==> config.mk <==
export PLATFORM = ihp-sg13g2
export DESIGN_NAME = sound_sequencer
export DESIGN_NICKNAME = d
export VERILOG_FILES = /design/src/rtl/sound_sequencer.sv
export SDC_FILE = /design/constraint.sdc
export NUM_CORES = 1
export LEC_CHECK = 0
export ABC_AREA = 1
export BUFFER_PORTS_ARGS = -buffer_cell sg13g2_buf_4
export CAP_MARGIN = 25
export CORE_ASPECT_RATIO = 0.75
export CORE_UTILIZATION = 30
export CTS_CLUSTER_DIAMETER = 30
export DETAILED_ROUTE_END_ITERATION = 12
export PLACE_DENSITY_LB_ADDON = 0.25
export SYNTH_ARGS = -nofsm -noshare
export SYNTH_HDL_FRONTEND = slang
export SYNTH_SLANG_ARGS = --single-unit
export TNS_END_PERCENT = 10
==> constraint.sdc <==
create_clock -name clk -period 2.08 [get_ports clk]
set_input_delay 0.208 -clock clk [delete_from_list [all_inputs] [get_ports clk]]
set_output_delay 0.208 -clock clk [all_outputs]
set_load 0.01 [all_outputs]
==> src/rtl/sound_sequencer.sv <==
// sound_sequencer: plays short fixed melodies from an internal note ROM as a
// square wave, triggered by cue requests from the level state machine.
//
// Ports:
//   clk           system clock (table half-periods assume 50 MHz)
//   resetN        asynchronous active-low reset
//   startOfFrame  one-cycle pulse per video frame; note durations count these
//   sound_request cue code: 1=Win 2=Loss 3=Claw 4=Gold 5=Stone
//   play_sound    one-cycle strobe qualifying sound_request
//   mute          gates tone_out low without disturbing sequencing
//   tone_out      square-wave audio output
//   sound_busy    high while a melody is loaded or playing (registered)
//   active_sound  code of the melody in progress, 0 when idle (registered)
module sound_sequencer #(
    parameter int MAX_NOTES = 4,
    parameter int CNT_W     = 17
) (
    input  logic       clk,
    input  logic       resetN,
    input  logic       startOfFrame,
    input  logic [3:0] sound_request,
    input  logic       play_sound,
    input  logic       mute,
    output logic       tone_out,
    output logic       sound_busy,
    output logic [3:0] active_sound
);

    localparam int IDX_W = $clog2(MAX_NOTES + 1);

    typedef enum logic [1:0] {IDLE_ST, LOAD_ST, PLAY_ST} state_t;

    typedef struct packed {
        logic [2:0] note;
        logic [4:0] dur;
    } rom_entry_t;

    state_t             state, next_state;
    logic [3:0]         active_q;
    logic               busy_q;
    logic [IDX_W-1:0]   idx;
    logic [CNT_W-1:0]   half_period;
    logic [CNT_W-1:0]   tone_cnt;
    logic [7:0]         frame_cnt;
    logic               tone_q;
    logic               rest_q;

    // Melody ROM: {note, frames}; a zero duration ends the melody early.
    function automatic rom_entry_t rom(input logic [3:0] code, input logic [IDX_W-1:0] i);
        rom_entry_t e;
        e = '0;
        case (code)
            4'd1: case (i)
                IDX_W'(0): e = '{3'd4, 5'd6};
                IDX_W'(1): e = '{3'd5, 5'd6};
                IDX_W'(2): e = '{3'd6, 5'd6};
                IDX_W'(3): e = '{3'd7, 5'd12};
                default:   e = '0;
            endcase
            4'd2: case (i)
                IDX_W'(0): e = '{3'd6, 5'd8};
                IDX_W'(1): e = '{3'd5, 5'd8};
                IDX_W'(2): e = '{3'd4, 5'd8};
                IDX_W'(3): e = '{3'd1, 5'd16};
                default:   e = '0;
            endcase
            4'd3: if (i == IDX_W'(0)) e = '{3'd3, 5'd4};
            4'd4: case (i)
                IDX_W'(0): e = '{3'd5, 5'd3};
                IDX_W'(1): e = '{3'd7, 5'd6};
                default:   e = '0;
            endcase
            4'd5: case (i)
                IDX_W'(0): e = '{3'd1, 5'd4};
                IDX_W'(1): e = '{3'd2, 5'd4};
                default:   e = '0;
            endcase
            default: e = '0;
        endcase
        return e;
    endfunction

    // Half-period in clk cycles per note; 0 marks a rest.
    function automatic logic [CNT_W-1:0] note_hp(input logic [2:0] n);
        case (n)
            3'd1:    return CNT_W'(95420);
            3'd2:    return CNT_W'(71633);
            3'd3:    return CNT_W'(56818);
            3'd4:    return CNT_W'(47801);
            3'd5:    return CNT_W'(37936);
            3'd6:    return CNT_W'(31888);
            3'd7:    return CNT_W'(23889);
            default: return '0;
        endcase
    endfunction

    function automatic logic [1:0] prio(input logic [3:0] code);
        case (code)
            4'd1, 4'd2: return 2'd2;
            4'd4, 4'd5: return 2'd1;
            default:    return 2'd0;
        endcase
    endfunction

    logic       code_ok;
    logic       accept;
    rom_entry_t cur;
    logic       melody_end;

    assign code_ok    = (sound_request >= 4'd1) && (sound_request <= 4'd5);
    assign accept     = play_sound && code_ok &&
                        ((state == IDLE_ST) || (prio(sound_request) >= prio(active_q)));
    assign cur        = rom(active_q, idx);
    assign melody_end = (idx == IDX_W'(MAX_NOTES)) || (cur.dur == 5'd0);

    always_comb begin
        next_state = state;
        if (accept) begin
            next_state = LOAD_ST;
        end else begin
            case (state)
                LOAD_ST: next_state = melody_end ? IDLE_ST : PLAY_ST;
                PLAY_ST: if (startOfFrame && frame_cnt == 8'd1) next_state = LOAD_ST;
                default: next_state = state;
            endcase
        end
    end

    always_ff @(posedge clk or negedge resetN) begin
        if (!resetN) begin
            state       <= IDLE_ST;
            active_q    <= '0;
            busy_q      <= 1'b0;
            idx         <= '0;
            half_period <= '0;
            tone_cnt    <= '0;
            frame_cnt   <= '0;
            tone_q      <= 1'b0;
            rest_q      <= 1'b1;
        end else begin
            state  <= next_state;
            busy_q <= (next_state != IDLE_ST);

            // Tone generator free-runs through the whole PLAY_ST cycle,
            // including one where a new request or note change lands.
            if (state == PLAY_ST) begin
                if (tone_cnt == half_period - CNT_W'(1)) begin
                    tone_cnt <= '0;
                    if (!rest_q) tone_q <= ~tone_q;
                end else begin
                    tone_cnt <= tone_cnt + CNT_W'(1);
                end
            end

            // An accepted request overrides any frame decrement this cycle.
            if (accept) begin
                active_q <= sound_request;
                idx      <= '0;
            end else begin
                case (state)
                    LOAD_ST: begin
                        if (melody_end) begin
                            active_q <= '0;
                            idx      <= '0;
                            tone_q   <= 1'b0;
                        end else begin
                            half_period <= note_hp(cur.note);
                            rest_q      <= (cur.note == 3'd0);
                            frame_cnt   <= {3'b000, cur.dur};
                            tone_cnt    <= '0;
                            tone_q      <= 1'b0;
                        end
                    end
                    PLAY_ST: begin
                        if (startOfFrame) begin
                            frame_cnt <= frame_cnt - 8'd1;
                            if (frame_cnt == 8'd1) idx <= idx + IDX_W'(1);
                        end
                    end
                    default: ;
                endcase
            end
        end
    end

    assign tone_out     = tone_q & ~mute;
    assign sound_busy   = busy_q;
    assign active_sound = active_q;

endmodule
==> qor.yml, run 1 <==
status: "finished clean"
cp.required_ns: 2.14
gp_congestion: 0.497
dieArea_sq_um: 29900
drcViolationCount: 0
ys_seq_area_share_pct: 44.0
rrSetupSlack_ns: 0.19
fin_skew_ns: 0.00298
first_iter_violations: 70
hold_end: "active_sound[0]"
htreeDepth: 3
critPathLaunchType: "flop"
ys_types: 30
io_buffers: 13
cp.arrival_ns: 1.95
rsz0062_at_grt: "yes"
worst_slew_pin_slew_ns: 0.245
setup_ws_ns: 0.191
synth_area_sq_um: 5680
reg2regPathDepth: 14
cp_cell_sequence: "nor2_2 > nand4_1 > nor3_2 > nand3_1 > nor2_2 > nand3_1 > nand3_1 > nand2_1 > nor2_1 > nand2_1 > nor3_2 > buf_8 > nand3_1 > nor2b_1"
routed_via_density: 5.77
post-place-ws_ns: 0.0379
clock_sinks: 51
seq_power_share_pct: 51.7
first_global_vias: 2891
die_y_um: 154
drv_fanout: 0
fp-row-count: 31
holdCritStartpoint: "sound_request[0]"
cts_tree: "done"
syn_to_final_growth_pct: 11.7
holdPathStages: 3
synth_area_per_cell_sq_um: 13.3
cap_violations: 0
drt-total-wl_um: 9940
p_sw_w: 0.00116
route.detailed.wl_per_inst_um: 20.7
synth.net_count: 436
overflow: 0
netlist_instances: 427
hold_violations: 0
core-area_sq_um: 18600
clock_path_buffers: 2
setup_viol: 0
path_clk_slew_ns: 0.03
cts_made_buffers: 9
cts_root_buf: "buf_8"
gr-usage-all-layers_pct: 4.70
dr_total_vias: 2770
endpoint_kind: "flop"
period_share_pct: 90.8
period_minus_slack_ns: 1.89
crit_type: "reg2reg"
path_buf_inv: 1
switching_share_pct: 31.2
slowest_delay_ns: 0.20
setup_tns_ns: 0
nWellTaps: 0
hold_class: "in2reg"
drive_above_1_share_pct: 11.3
pwr_density_cell_nw_per_um2: 587
postCtsHoldBufs: 0
drtAntennaViolNets: 0
num_io_pins: 15
grt_max_degree: 9
power.internal_w: 0.00257
synth-seq-cells: 51
relSlewSlack_pct: 90.2
fp.dieW_um: 194
dr.pass1.iters: 4
ys_warn_count: 1
cpMostUsedCell: "nand3_1"
crit_slowest_cell: "dfrbpq_1"
cp_top_family: "simple AND/OR/NAND/NOR gates"
r2r_end: "tone_q"
worst-path-max-fanout: 8
initial_core_util_pct: 30.6
grt_pass1_wl_um: 16700
placedCellCount: 456
stdcell_count: 480
clock_power_share_pct: 15.8
p_leak_nw: 789
ir_drop_mv: 4.72
layout.nets: 486
r2r-start: "half_period[0]"
power_frac_comb_pct: 32.5
diodes: 0
fmax_mhz: 529
slew_violations: 0
dp_hpwl_um: 7910
clk_latency_ns: 0.17
antenna_found_initial: 0
## worst reg2reg max path, stage by stage (launching register included)
cell and delay, ns:
dfrbpq_1 0.20, nor2_2 0.10, nand4_1 0.18, nor3_2 0.17
nand3_1 0.17, nor2_2 0.11, nand3_1 0.16, nand3_1 0.08
nand2_1 0.08, nor2_1 0.07, nand2_1 0.06, nor3_2 0.11
buf_8 0.12, nand3_1 0.07, nor2b_1 0.08
## cell usage after synthesis (all sizes together)
library cell	instances	share of area [%]
and2	3	0.48
nor4	9	1.9
nor2	61	8.4
a22oi	8	1.5
xor2	5	1.3
nand4	2	0.38
nand3	28	4.5
a21oi	20	3.2
a21o	3	0.67
tielo	1	0.13
nand2b	7	1.1
nand3b	1	0.22
nand2	96	12
mux2	1	0.32
nor2b	3	0.54
a221oi	1	0.26
and3	2	0.45
buf	6	1.1
o21ai	21	3.4
xnor2	19	4.9
inv	65	6.3
nor3	14	2.7
dfrbpq	51	44
## kinds of logic after synthesis
kind of cell           after synthesis  synth area share, %
AND/OR/NAND/NOR                    226                 33.1
flip-flops                          51                 44.0
XOR/XNOR                            24                 6.13
multiplexers                         1                0.319
buffers and inverters               71                 7.31
other                                1                0.128
AO/OA/AOI/OAI                       53                 9.00
## stage by stage
| step | util, % | area (sq um) | power, W | hold WS (ns) |
|---|---|---|---|---|
| final | 34.2 | 6350 | 0.00373 | 0.235 |
| after CTS | 33.5 | 6230 | 0.00372 | 0.226 |
| after global routing | 34.2 | 6350 | 0.00400 | 0.227 |
| after floorplan | - | 5680 | 0.00279 | 0.262 |
| after global placement | 32.3 | 5990 | 0.00311 | 0.291 |
| after detailed placement | 32.3 | 5990 | 0.00312 | 0.288 |
## metal layers
layer | vias to the layer above | global-route usage [%] | wire length (um)
Metal1 | 1507 | - | -
Metal2 | 1233 | 9.67 | 4680
Metal3 | 30 | 9.13 | 5150
Metal4 | 0 | 0 | 111
Metal5 | - | 0 | 0
## flip-flops by register name (all words and copies together) (netlist names)
register and count:
active_sound 3, frame_cnt 8, half_period 15, idx 3, rest_q 1, sound_busy 1, state 2, tone_cnt 17
tone_q 1
## final cells by class
class,count,area [sq um]
fill,1216,12200
multi-input combinational,304,2780
sequential,51,2500
timing repair buffer,45,461
inverter,65,359
clock buffer,9,212
clock inverter,5,27.2
tie,1,7.26
## placed cells by master (no fill, tap or decap)
master | netlist | final
a21o_1 | 3 | 3
a21oi_1 | 20 | 20
a221oi_1 | 1 | 1
a22oi_1 | 8 | 8
and2_1 | 3 | 3
and3_1 | 2 | 2
buf_1 | 5 | 26
buf_2 | 0 | 4
buf_4 | 0 | 13
buf_8 | 1 | 11
dfrbpq_1 | 51 | 50
dfrbpq_2 | 0 | 1
inv_1 | 64 | 67
inv_2 | 1 | 3
mux2_1 | 1 | 1
nand2_1 | 93 | 93
nand2_2 | 3 | 3
nand2b_1 | 7 | 6
nand2b_2 | 0 | 1
nand3_1 | 28 | 28
nand3b_1 | 1 | 1
nand4_1 | 2 | 2
nor2_1 | 52 | 50
nor2_2 | 9 | 11
nor2b_1 | 2 | 2
nor2b_2 | 1 | 1
nor3_1 | 10 | 9
nor3_2 | 4 | 5
nor4_1 | 8 | 8
nor4_2 | 1 | 1
o21ai_1 | 21 | 21
tielo | 1 | 1
xnor2_1 | 19 | 19
xor2_1 | 5 | 5
## repair_timing
item                                   CTS  global route
setup buffers                            0            10
endpoints found under the hold margin    0             0
resized for setup                        0            12
setup endpoints to repair                0            29
## worst max-delay path by stage
stage,slack (ns),cells after the start,to,startpoint
floorplan,0.28,16,tone_cnt[16],half_period[1]
global placement,0.11,16,tone_q,half_period[1]
detailed placement,0.04,14,tone_q,half_period[1]
CTS,0.03,14,tone_q,half_period[1]
global route,-0.02,17,tone_cnt[16],state[1]
finish,0.19,14,tone_q,half_period[0]
## power by group through the flow
stage / combinational [W] / clock (W) / sequential, W
3_3_place_gp: 0.00118 / 0 / 0.00194
6_report: 0.00121 / 0.000590 / 0.00193
5_1_grt: 0.00140 / 0.000650 / 0.00196
4_1_cts: 0.00119 / 0.000605 / 0.00192
2_1_floorplan: 0.000892 / 0 / 0.00190
3_5_place_dp: 0.00118 / 0 / 0.00194
No activity file was read; power rests on OpenSTA's default activity.
==> run 2, diff against run 1 <==
--- a/config.mk
+++ b/config.mk
@@ -10,6 +10,7 @@
 export CAP_MARGIN = 25
 export CORE_ASPECT_RATIO = 0.75
 export CORE_UTILIZATION = 30
+export CTS_BUF_LIST = sg13g2_buf_8
 export CTS_CLUSTER_DIAMETER = 30
 export DETAILED_ROUTE_END_ITERATION = 12
 export PLACE_DENSITY_LB_ADDON = 0.25
==> constraint.sdc (replaced) <==
create_clock -name clk -period 2.08 [get_ports clk]
set_input_delay 0.104 -clock clk [delete_from_list [all_inputs] [get_ports clk]]
set_output_delay 0.104 -clock clk [all_outputs]
set_load 0.01 [all_outputs]
==> run 2 against run 1 <==
Effect of this change: die area stayed put; global-route usage grew 0.095 points; wire length is 0.80% higher; critical path type unchanged; critical endpoint unchanged; largest cell class unchanged; largest power group unchanged.
==> qor.yml, run 2 (synthesis gave the netlist of run 1 again) <==
stdcell_count: 477  # -0.63%
cp.arrival_ns: 1.96  # about the same
cp_cell_sequence: "nor2_2 > nand4_1 > nor3_2 > nand3_1 > nor2_2 > nand3_1 > nand2_1 > nand3_1 > nand2_1 > nand2_2 > nor3_2 > buf_4 > nand3_1 > nor2b_1"
layout_commonest_cell: "nand2_1"
metal3_length_um: 5160  # +0.25%
cts_tree: "done"
fmax_mhz: 528  # -0.16%
die_y_um: 154  # unchanged
hold_class: "in2reg"
final_cell_mix: "92 x nand2_1, 67 x inv_1, 49 x nor2_1, 49 x dfrbpq_1, 28 x nand3_1"
first_iter_violations: 90  # +29%
period_share_pct: 91.0  # +0.15 points
utilization_pct: 34.1  # -0.15 points
cts_root_buf: "buf_8"
crit_type: "reg2reg"
drive_above_1_share_pct: 11.3  # +0.071 points
placedCellCount: 454  # -0.44%
first_global_vias: 2880  # -0.38%
clock_sinks: 51  # unchanged
cap_violations: 0  # unchanged
dr.pass1.iters: 4  # unchanged
path_clk_slew_ns: 0.03  # about the same
layout.nets: 483  # -0.62%
slew_violations: 0  # unchanged
metal4_length_um: 108  # -2.7%
routed_via_density: 5.69  # -1.3%
cpMostUsedCell: "nand3_1"
dr.max_layer_used: "Metal4"
setup_viol: 0  # unchanged
worst-path-max-fanout: 8  # unchanged
initial_core_util_pct: 30.6  # unchanged
fin_hold_ws_ns: 0.121  # -0.114 ns
metal2_length_um: 4750  # +1.5%
nWellTaps: 0  # unchanged
clock_path_buffers: 2  # unchanged
grt_max_degree: 9  # unchanged
fp-row-count: 31  # unchanged
relSlewSlack_pct: 90.1  # -0.14 points
fillers: 1258  # +3.5%
clk_latency_ns: 0.18  # about the same
seq_power_share_pct: 51.8  # about the same
dieArea_sq_um: 29900  # unchanged
pwr_density_cell_nw_per_um2: 591  # +0.55%
fp.dieW_um: 194  # unchanged
dr_total_vias: 2716  # -1.9%
fin_skew_ns: 0.00453  # +0.00155 ns
top_regs: "tone_cnt: 17 flops, half_period: 15 flops, frame_cnt: 8 flops"
hold_violations: 0  # unchanged
io_buffers: 13  # unchanged
grt_pass1_wl_um: 16700  # +0.52%
gp_congestion: 0.497  # unchanged
cp.required_ns: 2.15  # about the same
status: "finished clean"
ir_drop_mv: 14.5  # +210%
largest_reg_flops: 17  # unchanged
syn_to_final_growth_pct: 11.2
worst_slew_pin_slew_ns: 0.249  # +0.00340 ns
regMostFlops: "tone_cnt"
antenna_found_initial: 0  # unchanged
rsz0062_at_grt: "yes"
p_leak_nw: 781  # -0.99%
drcViolationCount: 0  # unchanged
gr-usage-all-layers_pct: 4.80  # +0.095 points
power_frac_comb_pct: 32.6  # about the same
period_minus_slack_ns: 1.89  # +0.00309 ns
power.internal_w: 0.00257  # +0.18%
crit_slowest_cell: "dfrbpq_2"
switching_share_pct: 31.1  # -0.043 points
htreeDepth: 3  # unchanged
dp_hpwl_um: 7820  # -1.1%
endpoint_kind: "flop"
cts_made_buffers: 9  # unchanged
placed_area_sq_um: 5970  # -0.21%
drt-total-wl_um: 10000  # +0.80%
clock_power_share_pct: 15.6  # -0.2 points
diodes: 0  # unchanged
design_area_sq_um: 6320  # -0.43%
num_io_pins: 15  # unchanged
p_sw_w: 0.00116  # about the same
core-area_sq_um: 18600  # unchanged
critPathLaunchType: "flop"
route.detailed.wl_per_inst_um: 21.0  # +1.4%
drtAntennaViolNets: 0  # unchanged
slowest_delay_ns: 0.20  # about the same
drv_fanout: 0  # unchanged
overflow: 0  # unchanged
## run 2: worst paths after layout
path,from,end,slack [ns],depth (start not counted)
max in group asynchronous,resetN,tone_cnt[4],1.38,3
max,half_period[1],tone_q,0.19,14
min reg2reg,tone_cnt[6],tone_cnt[6],0.30,2
max reg2reg,half_period[1],tone_q,0.19,14
min,sound_request[0],active_sound[0],0.12,3
min in group asynchronous,resetN,active_sound[0],0.14,1
## run 2: through the flow
stage / total power [W] / setup slack, ns / TNS [ns]
after floorplan: 0.00279 / 0.283 / 0
after global placement: 0.00311 / 0.114 / 0
after detailed placement: 0.00312 / 0.0248 / 0
after CTS: 0.00372 / 0.0230 / 0
after global routing: 0.00400 / -0.0593 / -0.296
final: 0.00373 / 0.188 / 0
## run 2: per-layer routing
layer,track usage (%),vias up
Metal1,-,1500
Metal2,10.1,1193
Metal3,9.13,23
Metal4,0.0295,0
Metal5,0,-
## run 2: timing repair
action                     CTS  global route
hold buffers                 0             0
resized for setup            0            12
setup buffers                0             9
setup endpoints to repair    0            25
## run 2: area by class of cell
| cell class | count | area, sq um | share of cell area, % |
|---|---|---|---|
| Multi-Input combinational cell | 304 | 2790 | 44.1 |
| Sequential cell | 51 | 2500 | 39.6 |
| Timing Repair Buffer | 42 | 425 | 6.72 |
| Inverter | 65 | 359 | 5.68 |
| Clock buffer | 9 | 212 | 3.36 |
| Clock inverter | 5 | 27.2 | 0.431 |
| Tie cell | 1 | 7.26 | 0.115 |
## run 2: worst max-delay path, delay by kind of cell (launching register included)
kind	cells	cell delay, ns
simple gates	13	1.43
flops	1	0.20
buf+inv	1	0.15
## run 2: power groups by stage
stage / sequential (W) / combinational [W] / clock (W)
2_1_floorplan: 0.00190 / 0.000892 / 0
3_3_place_gp: 0.00194 / 0.00117 / 0
3_5_place_dp: 0.00194 / 0.00118 / 0
4_1_cts: 0.00193 / 0.00119 / 0.000601
5_1_grt: 0.00196 / 0.00139 / 0.000642
6_report: 0.00193 / 0.00122 / 0.000582
==> run 3, diff against run 2 <==
--- a/config.mk
+++ b/config.mk
@@ -6,7 +6,7 @@
 export NUM_CORES = 1
 export LEC_CHECK = 0
 export ABC_AREA = 1
-export BUFFER_PORTS_ARGS = -buffer_cell sg13g2_buf_4
+export BUFFER_PORTS_ARGS = -buffer_cell sg13g2_buf_2
 export CAP_MARGIN = 25
 export CORE_ASPECT_RATIO = 0.75
 export CORE_UTILIZATION = 30
==> run 3 against run 2 <==
Effect of this change: worst hold slack better by 0.015 ns; sequential share of layout area grew 0.32 points; highest routed layer unchanged; die area unchanged; wire length up 1.6%; clock power hardly changed; setup slack worse by 0.044 ns; via count rose by 0.33%.
==> qor.yml, run 3 (synthesis gave the netlist of run 1 again) <==
cts_made_buffers: 9  # unchanged
layout.nets: 484  # +0.21%
holdPathStages: 3  # unchanged
drive_above_1_share_pct: 10.9  # -0.44 points
dp_hpwl_um: 8050  # +3.0%
dieArea_sq_um: 29900  # unchanged
initial_core_util_pct: 30.6  # unchanged
diodes: 0  # unchanged
worst_slew_pin_slew_ns: 0.254  # +0.00509 ns
num_io_pins: 15  # unchanged
period_minus_slack_ns: 1.94  # +0.0441 ns
endpoint_kind: "flop"
core-area_sq_um: 18600  # unchanged
overflow: 0  # unchanged
multiInputGateArea_sq_um: 2800  # +0.26%
cts_root_buf: "buf_8"
io_buffers: 13  # unchanged
status: "finished clean"
fin_skew_ns: 0.00220  # -0.00233 ns
postCtsHoldBufs: 0  # unchanged
route.detailed.wl_per_inst_um: 21.3  # +1.4%
ir_drop_mv: 13.4  # -7.9%
rsz0062_at_grt: "yes"
routed_via_density: 5.70  # +0.12%
first_global_vias: 2880  # unchanged
layout_commonest_cell: "nand2_1"
cts_tree: "done"
critPathLaunchType: "flop"
pwr_density_cell_nw_per_um2: 595  # +0.70%
drtAntennaViolNets: 0  # unchanged
hold_violations: 0  # unchanged
first_iter_violations: 130  # +44%
gr-usage-all-layers_pct: 4.86  # +0.059 points
clock_sinks: 51  # unchanged
drt-total-wl_um: 10200  # +1.6%
reg2regPathDepth: 15  # +1
regMostFlops: "tone_cnt"
period_share_pct: 93.1  # +2.1 points
relSlewSlack_pct: 89.9  # -0.20 points
crit_type: "reg2reg"
path_clk_slew_ns: 0.03  # about the same
cp.required_ns: 2.14  # about the same
largest_reg_flops: 17  # unchanged
antenna_found_initial: 0  # unchanged
final-seq-area_sq_um: 2500  # -0.15%
gp_congestion: 0.498  # +0.18%
setup_viol: 0  # unchanged
fmax_mhz: 516  # -2.3%
cp.arrival_ns: 2.00  # +0.04 ns
worst-path-max-fanout: 8  # unchanged
die_y_um: 154  # unchanged
fillers: 1258  # unchanged
dr_total_vias: 2725  # +0.33%
fin_hold_ws_ns: 0.136  # +0.0150 ns
nWellTaps: 0  # unchanged
grt_max_degree: 9  # unchanged
p_leak_nw: 785  # +0.55%
fp-row-count: 31  # unchanged
p_total_w: 0.00372  # -0.25%
top_regs: "tone_cnt: 17 flops, half_period: 15 flops, frame_cnt: 8 flops"
syn_to_final_growth_pct: 10.2
hold_class: "in2reg"
final_cell_mix: "93 x nand2_1, 68 x inv_1, 51 x dfrbpq_1, 50 x nor2_1, 28 x nand3_1"
htreeDepth: 3  # unchanged
slew_violations: 0  # unchanged
fp.dieW_um: 194  # unchanged
clk_latency_ns: 0.18  # about the same
drv_fanout: 0  # unchanged
drcViolationCount: 0  # unchanged
cap_violations: 0  # unchanged
grt_pass1_wl_um: 16900  # +1.0%
utilization_pct: 33.7  # -0.32 points
dr.pass1.iters: 4  # unchanged
clock_path_buffers: 2  # unchanged
==> run 3: cell count changes in the layout (fill, tap and decap cells not counted), sizes merged <==
cell,delta
buf,+1
==> run 3: final timing paths <==
check	start	end	slack, ns
max	half_period[1]	tone_q	0.14
min	sound_request[0]	active_sound[0]	0.14
min in group asynchronous	resetN	tone_cnt[16]	0.16
min reg2reg	tone_cnt[6]	tone_cnt[6]	0.30
max reg2reg	half_period[1]	tone_q	0.14
max in group asynchronous	resetN	tone_cnt[7]	1.37
==> run 3: critical path: stages (launching register included) <==
cell	delay (ns)
dfrbpq_1	0.22
nor2_2	0.08
nand4_1	0.12
buf_2	0.11
nor3_2	0.13
nand4_1	0.23
nor3_2	0.17
nand2_2	0.09
nand2_1	0.06
nand2_1	0.05
nand2_1	0.05
nand2_1	0.10
nor3_2	0.13
buf_4	0.15
nand3_1	0.07
nor2b_1	0.08
==> run 3: timing repair <==
action | CTS | global route
endpoints found under the setup margin | 0 | 21
gates resized for setup | 0 | 9
setup buffers | 0 | 7
==> run 3: layout make-up <==
cell class	count	share of cell area [%]
repair buffers	43	5.80
inverters	65	5.71
multi-input cells	304	44.7
tie cells	1	0.116
flip-flops and latches	51	39.9
clock inverters	5	0.435
clock buffers	9	3.39
==> run 3: metal layers <==
metal	up-vias	routed length (um)	global-route usage [%]
Metal1	1504	-	-
Metal2	1199	4980	10.5
Metal3	22	5130	9.05
Metal4	0	79	0
Metal5	-	0	0
==> run 3: stage by stage <==
| step | area (sq um) | setup slack, ns | instances | TNS, ns |
|---|---|---|---|---|
| after floorplan | 5680 | 0.283 | 427 | 0 |
| after global placement | 5930 | 0.142 | 457 | 0 |
| after detailed placement | 5930 | 0.0934 | 457 | 0 |
| after CTS | 6170 | 0.0931 | 471 | 0 |
| after global routing | 6260 | -0.0434 | 478 | -0.138 |
| final | 6260 | 0.144 | 478 | 0 |
==> run 3: power breakdown <==
group	switching, W	internal (W)
registers	0.000177	0.00175
clock network	0.000252	0.000326
logic	0.000742	0.000473
total	0.00117	0.00255
